===== src/rtl/pe_pkg.sv =====
// Shared definitions for the priority-encoder receive path.
// Contents:
//   CODE_*       encoded index values as produced by the 3-line encoder
//                (o2,o1 order, MSB first; line3 has the highest priority)
//   N_LINES      number of request lines behind the encoder
//   pe_decode    code -> one-hot line vector (bit0 = line1, bit2 = line3)
package pe_pkg;

  localparam logic [1:0] CODE_NONE = 2'b00;
  localparam logic [1:0] CODE_L1   = 2'b01;
  localparam logic [1:0] CODE_L2   = 2'b10;
  localparam logic [1:0] CODE_L3   = 2'b11;

  localparam int N_LINES = 3;

  // "No request" decodes to an all-zero vector so that, when it is forwarded,
  // downstream sees an item with no line asserted.
  function automatic logic [N_LINES-1:0] pe_decode(input logic [1:0] code);
    logic [N_LINES-1:0] lines;
    lines = '0;
    case (code)
      CODE_L1: lines = 3'b001;
      CODE_L2: lines = 3'b010;
      CODE_L3: lines = 3'b100;
      default: lines = 3'b000;
    endcase
    return lines;
  endfunction

endpackage


===== src/rtl/pe_skid_buf.sv =====
// Generic 2-entry valid/ready skid buffer.
// Storage is an output register plus one skid register. in_ready is a flop
// (no combinational path from out_ready to in_ready); it equals !skid_full.
// Ports:
//   clk, rst_n            clock, asynchronous active-low reset
//   in_valid, in_data     upstream item offered this cycle
//   in_ready              buffer can take an item this cycle
//   out_valid, out_data   head item presented downstream (held while stalled)
//   out_ready             downstream takes the head item this cycle
module pe_skid_buf #(
  parameter int DATA_W = 2
) (
  input  logic              clk,
  input  logic              rst_n,
  input  logic              in_valid,
  input  logic [DATA_W-1:0] in_data,
  output logic              in_ready,
  output logic              out_valid,
  output logic [DATA_W-1:0] out_data,
  input  logic              out_ready
);

  logic              out_valid_q, out_valid_d;
  logic [DATA_W-1:0] out_data_q,  out_data_d;
  logic              skid_valid_q, skid_valid_d;
  logic [DATA_W-1:0] skid_data_q,  skid_data_d;
  logic              in_ready_q,  in_ready_d;

  logic accept;
  logic xfer;

  assign accept = in_valid && in_ready_q;
  assign xfer   = out_valid_q && out_ready;

  always_comb begin
    out_valid_d  = out_valid_q;
    out_data_d   = out_data_q;
    skid_valid_d = skid_valid_q;
    skid_data_d  = skid_data_q;

    if (!out_valid_q || xfer) begin
      // Output register is free (or being emptied this edge): refill it,
      // oldest item first. A full skid implies in_ready_q=0, so accept and
      // skid drain never collide here.
      if (skid_valid_q) begin
        out_valid_d  = 1'b1;
        out_data_d   = skid_data_q;
        skid_valid_d = 1'b0;
      end else if (accept) begin
        out_valid_d = 1'b1;
        out_data_d  = in_data;
      end else begin
        out_valid_d = 1'b0;
      end
    end else if (accept) begin
      // Output stalled: park the new item in the skid register.
      skid_valid_d = 1'b1;
      skid_data_d  = in_data;
    end

    in_ready_d = !skid_valid_d;
  end

  // in_ready_q comes out of reset low and rises on the first clock edge.
  always_ff @(posedge clk or negedge rst_n) begin
    if (!rst_n) begin
      out_valid_q  <= 1'b0;
      out_data_q   <= '0;
      skid_valid_q <= 1'b0;
      in_ready_q   <= 1'b0;
    end else begin
      out_valid_q  <= out_valid_d;
      out_data_q   <= out_data_d;
      skid_valid_q <= skid_valid_d;
      in_ready_q   <= in_ready_d;
    end
  end

  // Skid payload is qualified by skid_valid_q, so it carries no reset.
  always_ff @(posedge clk) begin
    skid_data_q <= skid_data_d;
  end

  assign in_ready  = in_ready_q;
  assign out_valid = out_valid_q;
  assign out_data  = out_data_q;

endmodule


===== src/rtl/pe_code_decoder.sv =====
// Receive side of the 3-line priority encoder interface.
// Accepts 2-bit encoded indices through a 2-entry skid buffer, presents each
// buffered code as a one-hot line vector, and keeps saturating per-line event
// counters for bring-up.
// Parameters:
//   CNT_W      width of each event counter
//   DROP_NONE  1: code 00 is accepted and discarded; 0: forwarded as 3'b000
// Ports:
//   clk, rst_n             clock, asynchronous active-low reset
//   in_valid, in_code      encoded index offered this cycle
//   in_ready               a code can be accepted this cycle (registered)
//   out_valid, out_lines   decoded one-hot item (bit0 = line1, bit2 = line3)
//   out_ready              downstream accepts the item this cycle
//   clr_cnt                synchronous clear of all counters (wins over increments)
//   cnt_l1/l2/l3           line transfers out, saturating
//   cnt_none               accepted 00 codes, saturating
module pe_code_decoder
  import pe_pkg::*;
#(
  parameter int unsigned CNT_W     = 8,
  parameter bit          DROP_NONE = 1'b1
) (
  input  logic             clk,
  input  logic             rst_n,
  input  logic             in_valid,
  input  logic [1:0]       in_code,
  output logic             in_ready,
  output logic             out_valid,
  output logic [2:0]       out_lines,
  input  logic             out_ready,
  input  logic             clr_cnt,
  output logic [CNT_W-1:0] cnt_l1,
  output logic [CNT_W-1:0] cnt_l2,
  output logic [CNT_W-1:0] cnt_l3,
  output logic [CNT_W-1:0] cnt_none
);

  function automatic logic [CNT_W-1:0] sat_inc(input logic [CNT_W-1:0] v);
    return (&v) ? v : v + {{(CNT_W-1){1'b0}}, 1'b1};
  endfunction

  logic       is_none;
  logic       drop_code;
  logic       buf_in_valid;
  logic       buf_in_ready;
  logic       buf_out_valid;
  logic [1:0] out_code;
  logic       accept_none;
  logic       xfer_out;

  assign is_none   = (in_code == CODE_NONE);
  // A dropped 00 still handshakes on in_ready but never enters storage.
  assign drop_code = DROP_NONE && is_none;
  assign buf_in_valid = in_valid && !drop_code;

  pe_skid_buf #(
    .DATA_W (2)
  ) u_skid (
    .clk       (clk),
    .rst_n     (rst_n),
    .in_valid  (buf_in_valid),
    .in_data   (in_code),
    .in_ready  (buf_in_ready),
    .out_valid (buf_out_valid),
    .out_data  (out_code),
    .out_ready (out_ready)
  );

  assign in_ready    = buf_in_ready;
  assign out_valid   = buf_out_valid;
  // Pure decode of the registered head code: stable while the output stalls.
  assign out_lines   = pe_decode(out_code);

  assign accept_none = in_valid && buf_in_ready && is_none;
  assign xfer_out    = buf_out_valid && out_ready;

  logic [CNT_W-1:0] cnt_l1_q,   cnt_l1_d;
  logic [CNT_W-1:0] cnt_l2_q,   cnt_l2_d;
  logic [CNT_W-1:0] cnt_l3_q,   cnt_l3_d;
  logic [CNT_W-1:0] cnt_none_q, cnt_none_d;

  always_comb begin
    cnt_l1_d   = cnt_l1_q;
    cnt_l2_d   = cnt_l2_q;
    cnt_l3_d   = cnt_l3_q;
    cnt_none_d = cnt_none_q;
    if (clr_cnt) begin
      cnt_l1_d   = '0;
      cnt_l2_d   = '0;
      cnt_l3_d   = '0;
      cnt_none_d = '0;
    end else begin
      if (xfer_out && (out_code == CODE_L1)) cnt_l1_d = sat_inc(cnt_l1_q);
      if (xfer_out && (out_code == CODE_L2)) cnt_l2_d = sat_inc(cnt_l2_q);
      if (xfer_out && (out_code == CODE_L3)) cnt_l3_d = sat_inc(cnt_l3_q);
      // Counted at accept, whether or not the code is forwarded.
      if (accept_none) cnt_none_d = sat_inc(cnt_none_q);
    end
  end

  always_ff @(posedge clk or negedge rst_n) begin
    if (!rst_n) begin
      cnt_l1_q   <= '0;
      cnt_l2_q   <= '0;
      cnt_l3_q   <= '0;
      cnt_none_q <= '0;
    end else begin
      cnt_l1_q   <= cnt_l1_d;
      cnt_l2_q   <= cnt_l2_d;
      cnt_l3_q   <= cnt_l3_d;
      cnt_none_q <= cnt_none_d;
    end
  end

  assign cnt_l1   = cnt_l1_q;
  assign cnt_l2   = cnt_l2_q;
  assign cnt_l3   = cnt_l3_q;
  assign cnt_none = cnt_none_q;

endmodule

===== config.mk =====
export PLATFORM = asap7
export DESIGN_NAME = pe_code_decoder
export DESIGN_NICKNAME = d
export VERILOG_FILES = /design/src/rtl/pe_pkg.sv /design/src/rtl/pe_skid_buf.sv /design/src/rtl/pe_code_decoder.sv
export SDC_FILE = /design/constraint.sdc
export NUM_CORES = 1
export LEC_CHECK = 0
export CORE_UTILIZATION = 30
export CORNER = TC
export CTS_CLUSTER_DIAMETER = 25
export DETAILED_ROUTE_END_ITERATION = 7
export DONT_BUFFER_PORTS = 1
export PLACE_DENSITY = 0.53
export SYNTH_ARGS = -nofsm -noshare
export SYNTH_HDL_FRONTEND = slang
export SYNTH_SLANG_ARGS = --single-unit

===== constraint.sdc =====
# times in ps, capacitances in fF
create_clock -name clk -period 540 [get_ports clk]
set_input_delay 54 -clock clk [delete_from_list [all_inputs] [get_ports clk]]
set_output_delay 54 -clock clk [all_outputs]
set_load 10 [all_outputs]

==> results of run 1 <==
-- final timing paths --
kind	from	to	depth (start not counted)	slack, ps
min in group asynchronous	rst_n	cnt_l2[3]	1	22
max reg2reg	u_skid.out_valid	cnt_l2[2]	4	235
max in group asynchronous	rst_n	cnt_l3[5]	1	480
max	u_skid.out_valid	cnt_l2[2]	4	235
min	clr_cnt	cnt_none[5]	2	6
min reg2reg	cnt_l2[7]	cnt_l2[7]	1	60
-- critical path: stages, from the launching register on --
cell	delay (ps)
DFFASRHQNx1_ASAP7_75t_R	96
INVx2_ASAP7_75t_R	53
AND5x1_ASAP7_75t_R	69
AND5x1_ASAP7_75t_R	47
AO221x2_ASAP7_75t_R	23
-- logic make-up after synthesis --
| logic type | count (synthesis) | synth area share [%] |
|---|---|---|
| compound gates | 60 | 22.3 |
| buf+inv | 53 | 7.72 |
| flops | 39 | 44.2 |
| other cells | 1 | 0.132 |
| simple gates | 89 | 25.7 |
-- per-layer routing --
metal	routed length, um	track usage (%)	vias up
M4	71	2.64	31
M6	0	0	0
M2	264	12.4	1357
M1	-	-	908
M7	0	0	-
M5	33	1.81	0
M3	316	10.4	132
-- registers in the layout (all words and copies together), names as in the netlist --
| register | cells |
|---|---|
| cnt_l1 | 8 |
| cnt_l2 | 8 |
| cnt_l3 | 8 |
| cnt_none | 8 |
| u_skid.in_ready | 1 |
| u_skid.out_data | 2 |
| u_skid.out_valid | 1 |
| u_skid.skid_data_q | 2 |
| u_skid.skid_valid_q | 1 |
-- layout make-up --
class                      count  area, sq um
tie                           37         1.62
clock buffer                   8        0.714
tap                           76         2.22
multi-input combinational    149         15.9
sequential                    39         14.6
inverter                      46         2.03
timing repair buffer           4        0.292
fill                         558         69.6
-- Yosys cell counts (3+ instances only) --
cell and number:
DFFASRHQNx1_ASAP7_75t_R 37, OA21x2_ASAP7_75t_R 10, NAND2x1_ASAP7_75t_R 3, AOI21x1_ASAP7_75t_R 9, INVx1_ASAP7_75t_R 45, OR4x1_ASAP7_75t_R 16
AND4x1_ASAP7_75t_R 4, NOR2x1_ASAP7_75t_R 13, OR2x2_ASAP7_75t_R 6, BUFx2_ASAP7_75t_R 6, AO31x2_ASAP7_75t_R 3, AO21x1_ASAP7_75t_R 12
OA211x2_ASAP7_75t_R 7, AOI211x1_ASAP7_75t_R 4, OAI21x1_ASAP7_75t_R 10, OR3x1_ASAP7_75t_R 15, OR5x1_ASAP7_75t_R 7, AND3x1_ASAP7_75t_R 16
AND5x1_ASAP7_75t_R 6
-- stage by stage --
step                      area, sq um  setup WS (ps)
final                            37.3            235
after global routing             37.3            229
after CTS                        37.3            236
after detailed placement         36.3            234
after global placement           36.3            233
after floorplan                  34.6            261
-- report_power, final --
part / internal, W / total, W / switching, W
clock network: 0.0000208 / 0.0000480 / 0.0000273
logic: 0.0000114 / 0.0000450 / 0.0000335
registers: 0.0000594 / 0.0000668 / 0.00000739
total: 0.0000916 / 0.000160 / 0.0000682
==> load_flow_metrics.sql, run 1 <==
INSERT INTO impl_metrics (metric_group, metric, value, unit) VALUES
('synthesis', 'post_synth.cell_area_avg', '0.137', 'sq um'),
('global_route', 'grt_overflow_total', '0', ''),
('timing', 'timing.final.crit_share', '56.5', '%'),
('floorplan', 'die_h', '12.5', 'um'),
('timing', 'clock_skew', '5.07', 'ps'),
('setup_path', 'timing_worst_setup_path_type', 'reg -> reg', ''),
('clocking', 'cts_htree_levels', '2', ''),
('power', 'worst_ir_drop_vdd', '0.00117', 'V'),
('route', 'routed_via_density', '6.76', ''),
('setup_path', 'critical_path.endpoint_type', 'flop', ''),
('setup_path', 'path_max_fanout', '10', ''),
('setup_path', 'start_kind', 'flop', ''),
('power', 'powerDensity', '4280', 'mW/mm^2'),
('route', 'avgRoutedWirePerCell', '1.91', 'um'),
('global_route', 'number_of_global_route_vias_before_repair', '2165', ''),
('synthesis', 'synth_area_leaders', 'DFFASRHQNx1_ASAP7_75t_R 42%, INVx1_ASAP7_75t_R 6.0%, OR4x1_ASAP7_75t_R 4.9%', ''),
('final_layout', 'utilization_after_layout', '34.9', '%'),
('timing', 'max-slew-margin-rel', '44.7', '%'),
('route', 'routed-via-count', '2428', ''),
('clocking', 'cts_tree', 'built', ''),
('global_route', 'grt_pass1_wl', '1.09', 'mm'),
('synthesis', 'synth_seq_cells', '39', ''),
('timing', 'totalNegativeSetupSlack', '0', 'ps'),
('floorplan', 'initial_core_util', '30.9', '%'),
('power', 'static-leakage-power', '23.4', 'nW'),
('route', 'drc', '0', ''),
('synthesis', 'post-synth-top-area-fraction', '42.4', '%'),
('clocking', 'numClockSinks', '39', ''),
('place', 'io_buffers', '0', ''),
('route', 'final_antenna_net_count', '0', ''),
('clocking', 'cts.hold.buffers_added', '4', ''),
('synthesis', 'synthDominantAreaCellType', 'DFFASRHQNx1_ASAP7_75t_R', ''),
('synthesis', 'post_synthesis_instance_total', '242', ''),
('synthesis', 'async_flop_share', '94.9', '%'),
('place', 'dp_hpwl', '501', 'um'),
('timing', 'hold_violations_final', '0', ''),
('final_layout', 'insertedDiodeCount', '0', ''),
('timing', 'rsz0062_at_grt', 'no', ''),
('clocking', 'cts_repair_resize_count', '0', ''),
('synthesis', 'synthesis.yosys.warnings', '1', ''),
('floorplan', 'placementRows', '38', ''),
('final_layout', 'final_nets', '289', ''),
('synthesis', 'sequential_cell_area_fraction_in_the_yosys_report', '44.2', '%'),
('job', 'drv.max_cap_violation_count', '0', ''),
('route', 'detailedRoute.firstPassIterationCount', '3', ''),
('route', 'detail_route.iter0.violations', '83', ''),
('place', 'gp_congestion', '0.520', ''),
('clocking', 'cts.reportedPaths.clkPinSlew', '35', 'ps'),
('timing', 'max_clock_freq', '3.28', 'GHz'),
('final_layout', 'area_delta_synth_final', '12.9', '%'),
('clocking', 'number_of_cts_inserted_buffers', '5', ''),
('worst_hold_path', 'worstHoldPathType', 'in -> reg', ''),
('place', 'place_inst', '347', ''),
('synthesis', 'synth.lib_cells_used.distinct', '30', ''),
('final_layout', 'layout.cells.non_filler', '359', ''),
('final_layout', 'layout_common_cells', '45 x INVx1_ASAP7_75t_R, 37 x DFFASRHQNx1_ASAP7_75t_R, 37 x TIEHIx1_ASAP7_75t_R', ''),
('timing', 'timing.final.crit_period', '305', 'ps'),
('status', 'status', 'completed', ''),
('timing', 'worst_pin_slew', '177', 'ps'),
('clocking', 'clk_latency', '53', 'ps'),
('clocking', 'post-cts-setup-buffers', '0', ''),
('clocking', 'clockBufferDepth', '2', ''),
('power', 'fin_total_pwr', '0.000160', 'W'),
('clocking', 'root_buffer', 'BUFx2_ASAP7_75t_R', ''),
('route', 'postRouteWirelength', '687', 'um'),
('final_layout', 'mostFrequentLayoutCell', 'INVx1_ASAP7_75t_R', ''),
('global_route', 'largest_net_degree_at_the_start_of_global_routing', '38', ''),
('timing', 'timing.final.max_slew_violations', '0', ''),
('floorplan', 'top_level_ports', '44', ''),
('floorplan', 'die_w', '12.5', 'um'),
('synthesis', 'yosys_most_used_dff', 'DFFASRHQNx1_ASAP7_75t_R', ''),
('timing', 'setup_viol_count_final', '0', ''),
('final_layout', 'final_layout_size_suffix_gt1_share', '15.9', '%'),
('floorplan', 'die-area', '156', 'sq um'),
('setup_path', 'endpoint_arrival_time_on_the_critical_path', '342', 'ps'),
('global_route', 'globalRouteTotalUtil', '5.52', '%'),
('floorplan', 'placeableCoreArea', '107', 'sq um'),
('setup_path', 'worst_ep_required_time', '577', 'ps'),
('synthesis', 'syn_area', '33.1', 'sq um'),
('timing', 'hold-worst-slack', '5.52', 'ps');
Power figures use the tool's default switching activity.
==> run 2: changes to the inputs <==
--- a/config.mk
+++ b/config.mk
@@ -10,7 +10,7 @@
 export CTS_CLUSTER_DIAMETER = 25
 export DETAILED_ROUTE_END_ITERATION = 7
 export DONT_BUFFER_PORTS = 1
-export PLACE_DENSITY = 0.53
+export PLACE_DENSITY = 0.55
 export SYNTH_ARGS = -nofsm -noshare
 export SYNTH_HDL_FRONTEND = slang
 export SYNTH_SLANG_ARGS = --single-unit
==> constraint.sdc (replaced) <==
# times in ps, capacitances in fF
create_clock -name clk -period 248 [get_ports clk]
set_input_delay 24.8 -clock clk [delete_from_list [all_inputs] [get_ports clk]]
set_output_delay 24.8 -clock clk [all_outputs]
set_load 10 [all_outputs]
==> run 2 against run 1 <==
Net effect: cell area up 16%; clock-buffer cell count shrank 3; sequential share of layout area decreased by 5.4 points; worst hold slack got worse by 2.1 ps; fmax grew 25%; largest cell class unchanged; worst setup slack lost 230 ps; non-clock buffer count rose by 68; flip-flop and latch count did not move; register-to-register slack got worse by 230 ps; final cell count rose by 19%.
==> load_flow_metrics.sql, run 2 (same netlist as run 1, synthesis figures left out) <==
INSERT INTO impl_metrics (metric_group, metric, value, unit) VALUES
('status', 'status', 'completed', ''),
('timing', 'hold-worst-slack', '3.44', 'ps'),
('final_layout', 'area_delta_synth_final', '31.1', '%'),
('setup_path', 'sequence_of_cells_on_the_critical_path', 'OR4x1, OR4x1, OR3x1, AOI21x1', ''),
('clocking', 'clk_latency', '56', 'ps'),
('place', 'io_buffers', '0', ''),
('timing', 'clock_skew', '6.66', 'ps'),
('timing', 'timing.final.crit_period', '245', 'ps'),
('route', 'routed-via-count', '2700', ''),
('setup_path', 'crit_path_frequent_cell', 'OR4x1_ASAP7_75t_R', ''),
('clocking', 'root_buffer', 'BUFx2_ASAP7_75t_R', ''),
('route', 'final_antenna_net_count', '0', ''),
('final_layout', 'layout_common_cells', '58 x BUFx3_ASAP7_75t_R, 41 x INVx1_ASAP7_75t_R, 37 x DFFASRHQNx1_ASAP7_75t_R, 37 x TIEHIx1_ASAP7_75t_R, 18 x BUFx2_ASAP7_75t_R', ''),
('floorplan', 'die-area', '156', 'sq um'),
('route', 'avgRoutedWirePerCell', '1.73', 'um'),
('floorplan', 'initial_core_util', '30.9', '%'),
('worst_hold_path', 'worstHoldPathCells', '3', ''),
('timing', 'totalNegativeSetupSlack', '0', 'ps'),
('route', 'postRouteWirelength', '739', 'um'),
('setup_path', 'reg2reg_slack', '3', 'ps'),
('timing', 'max_clock_freq', '4.09', 'GHz'),
('job', 'drv.max_cap_violation_count', '0', ''),
('global_route', 'number_of_global_route_vias_before_repair', '2514', ''),
('global_route', 'grt_overflow_total', '0', ''),
('timing', 'worst_pin_slew', '164', 'ps'),
('final_layout', 'insertedDiodeCount', '0', ''),
('floorplan', 'placeableCoreArea', '107', 'sq um'),
('setup_path', 'timing.critical_path.slowest_stage_cell', 'DFFASRHQNx1_ASAP7_75t_R', ''),
('floorplan', 'die_w', '12.5', 'um'),
('worst_hold_path', 'beginning_of_the_worst_hold_path', 'out_ready', ''),
('clocking', 'cts_tree', 'built', ''),
('place', 'dp_hpwl', '561', 'um'),
('floorplan', 'placementRows', '38', ''),
('setup_path', 'worstReg2RegStart', 'cnt_l1[1]', ''),
('floorplan', 'die_h', '12.5', 'um'),
('final_layout', 'layout.cells.non_filler', '427', ''),
('timing', 'timing.final.crit_share', '98.7', '%'),
('timing', 'timing.final.max_slew_violations', '0', ''),
('clocking', 'clockBufferDepth', '2', ''),
('clocking', 'number_of_cts_inserted_buffers', '5', ''),
('floorplan', 'top_level_ports', '44', ''),
('timing', 'hold_violations_final', '0', ''),
('setup_path', 'critical_path.endpoint_type', 'flop', ''),
('setup_path', 'endpoint_arrival_time_on_the_critical_path', '279', 'ps'),
('setup_path', 'max_stage_delay', '81', 'ps'),
('setup_path', 'start_kind', 'flop', ''),
('final_layout', 'mostFrequentLayoutCell', 'BUFx3_ASAP7_75t_R', ''),
('global_route', 'largest_net_degree_at_the_start_of_global_routing', '38', ''),
('final_layout', 'fillCellCount', '566', ''),
('power', 'powerDensity', '8580', 'mW/mm^2'),
('power', 'worst_ir_drop_vdd', '0.00236', 'V'),
('setup_path', 'ff2ff_path_depth', '4', ''),
('setup_path', 'timing_worst_setup_path_type', 'reg -> reg', ''),
('route', 'drc', '0', ''),
('route', 'detailedRoute.firstPassIterationCount', '3', ''),
('timing', 'setup_viol_count_final', '0', ''),
('route', 'detail_route.iter0.violations', '19', ''),
('global_route', 'globalRouteTotalUtil', '6.02', '%'),
('clocking', 'numClockSinks', '39', ''),
('worst_hold_path', 'min_to', 'cnt_l1[3]', ''),
('timing', 'max-slew-margin-rel', '48.7', '%'),
('route', 'routed_via_density', '6.32', ''),
('place', 'place_inst', '402', ''),
('final_layout', 'final_layout_size_suffix_gt1_share', '33.6', '%'),
('power', 'static-leakage-power', '35.1', 'nW'),
('global_route', 'grt_pass1_wl', '1.20', 'mm'),
('final_layout', 'final_nets', '357', ''),
('clocking', 'cts.reportedPaths.clkPinSlew', '42', 'ps'),
('timing', 'rsz0062_at_grt', 'no', ''),
('setup_path', 'worstReg2RegEnd', 'cnt_l1[7]', ''),
('place', 'gp_congestion', '0.562', ''),
('setup_path', 'worst_ep_required_time', '282', 'ps'),
('clocking', 'cts_htree_levels', '2', ''),
('worst_hold_path', 'worstHoldPathType', 'in -> reg', ''),
('setup_path', 'path_max_fanout', '5', '');
run 2: cell types whose count changed in the layout (fill, tap and decap cells not counted):
cell	change
INVx2_ASAP7_75t_R	+2
BUFx3_ASAP7_75t_R	+58
AND5x1_ASAP7_75t_R	-1
INVx1_ASAP7_75t_R	-4
INVx3_ASAP7_75t_R	+4
BUFx2_ASAP7_75t_R	+7
INVx4_ASAP7_75t_R	+1
BUFx6f_ASAP7_75t_R	+1
AND5x2_ASAP7_75t_R	+1
BUFx10_ASAP7_75t_R	-1
run 2: final cells by class:
type	instances	area [sq um]	share of cell area [%]
multi-input cells	149	16.0	37.0
inverters	46	2.11	4.88
repair buffers	72	6.17	14.2
tie cells	37	1.62	3.73
flip-flops and latches	39	14.6	33.7
clock inverters	3	0.233	0.538
well taps	76	2.22	5.11
clock buffers	5	0.365	0.841
run 2: per-layer routing:
layer  global-route usage [%]  up-vias  wire [um]
M7                          0        -          0
M6                          0        0          0
M5                       1.49        0         21
M4                       2.43       26         79
M3                       11.4      136        340
M2                       14.2     1494        297
M1                          -     1044          -
run 2: worst max-delay path by stage:
| stage | from | end | slack, ps | cells after the start |
|---|---|---|---|---|
| after global routing | cnt_l3[0] | cnt_l3[7] | 0.1 | 4 |
| after floorplan | cnt_l3[0] | cnt_l3[7] | -5 | 4 |
| final | cnt_l1[1] | cnt_l1[7] | 3 | 4 |
| after detailed placement | u_skid.out_data[0] | cnt_l3[0] | 7 | 5 |
| after CTS | u_skid.out_data[0] | cnt_l3[0] | 0.8 | 5 |
| after global placement | cnt_l3[3] | cnt_l3[7] | 8 | 4 |
run 2: critical path: cells and delay by family (launching register included):
family / cells / cell delay, ps
AO/OA/AOI/OAI: 1 / 14
flip-flops: 1 / 81
AND/OR/NAND/NOR: 3 / 127
run 2: metrics by stage:
step / utilization [%] / setup slack, ps / power, W / instance area (sq um)
2_1_floorplan: - / -5.36 / 0.000241 / 34.9
3_3_place_gp: 38.7 / 8.43 / 0.000266 / 41.4
3_5_place_dp: 38.7 / 6.75 / 0.000266 / 41.4
4_1_cts: 40.2 / 0.845 / 0.000370 / 42.9
5_1_grt: 40.6 / 0.114 / 0.000386 / 43.4
6_report: 40.6 / 3.30 / 0.000372 / 43.4
run 2: power breakdown:
group / switching [W] / total [W] / internal [W]
Clock: 0.0000669 / 0.0000928 / 0.0000260
Combinational: 0.0000903 / 0.000141 / 0.0000504
Sequential: 0.00000940 / 0.000138 / 0.000129
run 2: timing repair:
| item | 4_1_cts | 5_1_grt |
|---|---|---|
| hold buffers | 13 | 0 |
| resized for setup | 0 | 1 |
| endpoints found under the setup margin | 0 | 10 |
| endpoints found under the hold margin | 56 | 0 |
| setup buffers | 0 | 4 |
==> run 3: changes to the inputs <==
--- a/config.mk
+++ b/config.mk
@@ -5,6 +5,7 @@
 export SDC_FILE = /design/constraint.sdc
 export NUM_CORES = 1
 export LEC_CHECK = 0
+export CORE_MARGIN = 2.5
 export CORE_UTILIZATION = 30
 export CORNER = TC
 export CTS_CLUSTER_DIAMETER = 25
==> run 3 against run 2 <==
Net effect: largest power group is now registers; clock skew down 0.92 ps; clock-buffer cell count is 1 higher; critical path type unchanged; combinational power down 4%; the flow now finishes with violations (hold timing); total power up 3.0%; global-route usage decreased by 2.0 points.
==> load_flow_metrics.sql, run 3 (same netlist as run 1, synthesis figures left out) <==
INSERT INTO impl_metrics (metric_group, metric, value, unit) VALUES
('status', 'status', 'finished with violations', ''),
('status', 'failed_checks', 'hold timing', ''),
('route', 'highest_layer', 'M5', ''),
('place', 'dp_hpwl', '622', 'um'),
('power', 'powerDensity', '8780', 'mW/mm^2'),
('floorplan', 'placementRows', '38', ''),
('floorplan', 'die_h', '15.5', 'um'),
('global_route', 'grt_pass1_wl', '1.28', 'mm'),
('global_route', 'number_of_global_route_vias_before_repair', '2510', ''),
('route', 'postRouteWirelength', '820', 'um'),
('global_route', 'globalRouteTotalUtil', '4.02', '%'),
('clocking', 'cts_tree', 'built', ''),
('floorplan', 'die-area', '240', 'sq um'),
('worst_hold_path', 'worstHoldPathType', 'in -> reg', ''),
('clocking', 'number_of_cts_inserted_buffers', '5', ''),
('setup_path', 'endpoint_arrival_time_on_the_critical_path', '284', 'ps'),
('clocking', 'cts_htree_levels', '2', ''),
('final_layout', 'final_nets', '360', ''),
('place', 'gp_congestion', '0.547', ''),
('clocking', 'clk_latency', '56', 'ps'),
('final_layout', 'final_layout_size_suffix_gt1_share', '34.2', '%'),
('route', 'final_antenna_net_count', '0', ''),
('final_layout', 'layout_common_cells', '56 x BUFx3_ASAP7_75t_R, 42 x INVx1_ASAP7_75t_R, 37 x DFFASRHQNx1_ASAP7_75t_R, 37 x TIEHIx1_ASAP7_75t_R, 24 x BUFx2_ASAP7_75t_R', ''),
('timing', 'timing.final.crit_share', '99.2', '%'),
('route', 'routed-via-count', '2727', ''),
('setup_path', 'worst_ep_required_time', '286', 'ps'),
('route', 'dr_wl_m3', '402', 'um'),
('setup_path', 'timing_worst_setup_path_type', 'reg -> reg', ''),
('place', 'io_buffers', '0', ''),
('timing', 'setup_viol_count_final', '0', ''),
('clocking', 'clockBufferDepth', '2', ''),
('final_layout', 'fillCellCount', '582', ''),
('power', 'static-leakage-power', '35.7', 'nW'),
('timing', 'max_clock_freq', '4.06', 'GHz'),
('setup_path', 'critical_path.endpoint_type', 'flop', ''),
('timing', 'setup_ws', '1.94', 'ps'),
('floorplan', 'die_w', '15.5', 'um'),
('clocking', 'cts.reportedPaths.clkPinSlew', '41', 'ps'),
('timing', 'hold-worst-slack', '-46.6', 'ps'),
('global_route', 'largest_net_degree_at_the_start_of_global_routing', '38', ''),
('timing', 'timing.final.max_slew_violations', '0', ''),
('route', 'routed_via_density', '6.34', ''),
('setup_path', 'start_kind', 'flop', ''),
('route', 'avgRoutedWirePerCell', '1.91', 'um'),
('setup_path', 'critPathLaunch', 'cnt_l3[0]', ''),
('route', 'm4_length', '75', 'um'),
('timing', 'max-slew-margin-rel', '47.5', '%'),
('route', 'wl_m2', '322', 'um'),
('floorplan', 'placeableCoreArea', '107', 'sq um'),
('route', 'drc', '0', ''),
('timing', 'timing.final.crit_period', '246', 'ps'),
('route', 'detail_route.iter0.violations', '78', ''),
('timing', 'rsz0062_at_grt', 'yes', ''),
('worst_hold_path', 'beginning_of_the_worst_hold_path', 'clr_cnt', ''),
('route', 'detailedRoute.firstPassIterationCount', '3', ''),
('final_layout', 'insertedDiodeCount', '0', ''),
('setup_path', 'worstReg2RegStart', 'cnt_l3[0]', ''),
('clocking', 'numClockSinks', '39', ''),
('clocking', 'root_buffer', 'BUFx2_ASAP7_75t_R', ''),
('setup_path', 'path_max_fanout', '6', ''),
('timing', 'clock_skew', '5.74', 'ps'),
('global_route', 'grt_overflow_total', '0', ''),
('timing', 'hold_violations_final', '7', ''),
('power', 'worst_ir_drop_vdd', '0.00284', 'V'),
('place', 'dp_worst_setup_slack', '-1.39', 'ps'),
('final_layout', 'mostFrequentLayoutCell', 'BUFx3_ASAP7_75t_R', ''),
('timing', 'worst_pin_slew', '168', 'ps'),
('final_layout', 'utilization_after_layout', '40.8', '%'),
('floorplan', 'top_level_ports', '44', ''),
('floorplan', 'initial_core_util', '30.9', '%'),
('job', 'drv.max_cap_violation_count', '0', ''),
('final_layout', 'area_delta_synth_final', '31.9', '%');
[run 3: final timing paths]
path                                          to  slack, ps  depth (start not counted)
worst max register to register         cnt_l3[7]          2                          4
worst max-delay path                   cnt_l3[7]          2                          4
min in group asynchronous              cnt_l1[3]          8                          2
worst min register to register         cnt_l3[7]         59                          1
worst min-delay path                   cnt_l2[7]        -47                          1
max in group asynchronous       u_skid.out_valid        202                          2
[run 3: layout make-up]
cell class              instances  area (sq um)  share of cell area, %
well taps                      76          2.22                   5.08
clock buffers                   6         0.569                   1.30
multi-input cells             149          16.1                   36.8
tie cells                      37          1.62                   3.71
inverters                      46          2.10                   4.81
clock inverters                 2         0.175                  0.401
repair buffers                 75          6.28                   14.4
flip-flops and latches         39          14.6                   33.5
[run 3: where the power goes]
group          internal, W  switching (W)
Combinational    0.0000474      0.0000872
Clock            0.0000413      0.0000675
Sequential        0.000129      0.0000106
[run 3: through the flow]
step | area (sq um) | power [W] | std cells | setup TNS, ps | hold slack [ps]
2_1_floorplan | 34.9 | 0.000241 | 278 | -15.7 | 3.64
3_3_place_gp | 41.0 | 0.000267 | 398 | 0 | 5.30
3_5_place_dp | 41.0 | 0.000268 | 398 | -1.39 | 5.20
4_1_cts | 43.2 | 0.000383 | 425 | 0 | -47.5
5_1_grt | 43.6 | 0.000398 | 430 | -5.42 | -51.7
6_report | 43.6 | 0.000383 | 430 | 0 | -46.6
[run 3: what timing repair did]
action	4_1_cts	5_1_grt
hold buffers	18	1
gates resized for setup	0	1
endpoints found under the setup margin	3	13
setup buffers	1	4
endpoints found under the hold margin	55	9
pin swaps	1	5
[run 3: critical path, stage by stage (launching register included)]
cell and delay, ps:
DFFASRHQNx1_ASAP7_75t_R 68, OR4x1_ASAP7_75t_R 57, OR3x1_ASAP7_75t_R 43, OR4x1_ASAP7_75t_R 45, AOI21x1_ASAP7_75t_R 14
[run 3: metal layers]
| layer | track usage [%] | up-vias |
|---|---|---|
| M1 | - | 1050 |
| M2 | 8.60 | 1509 |
| M3 | 7.95 | 142 |
| M4 | 2.01 | 26 |
| M5 | 0.984 | 0 |
| M6 | 0 | 0 |
| M7 | 0 | - |
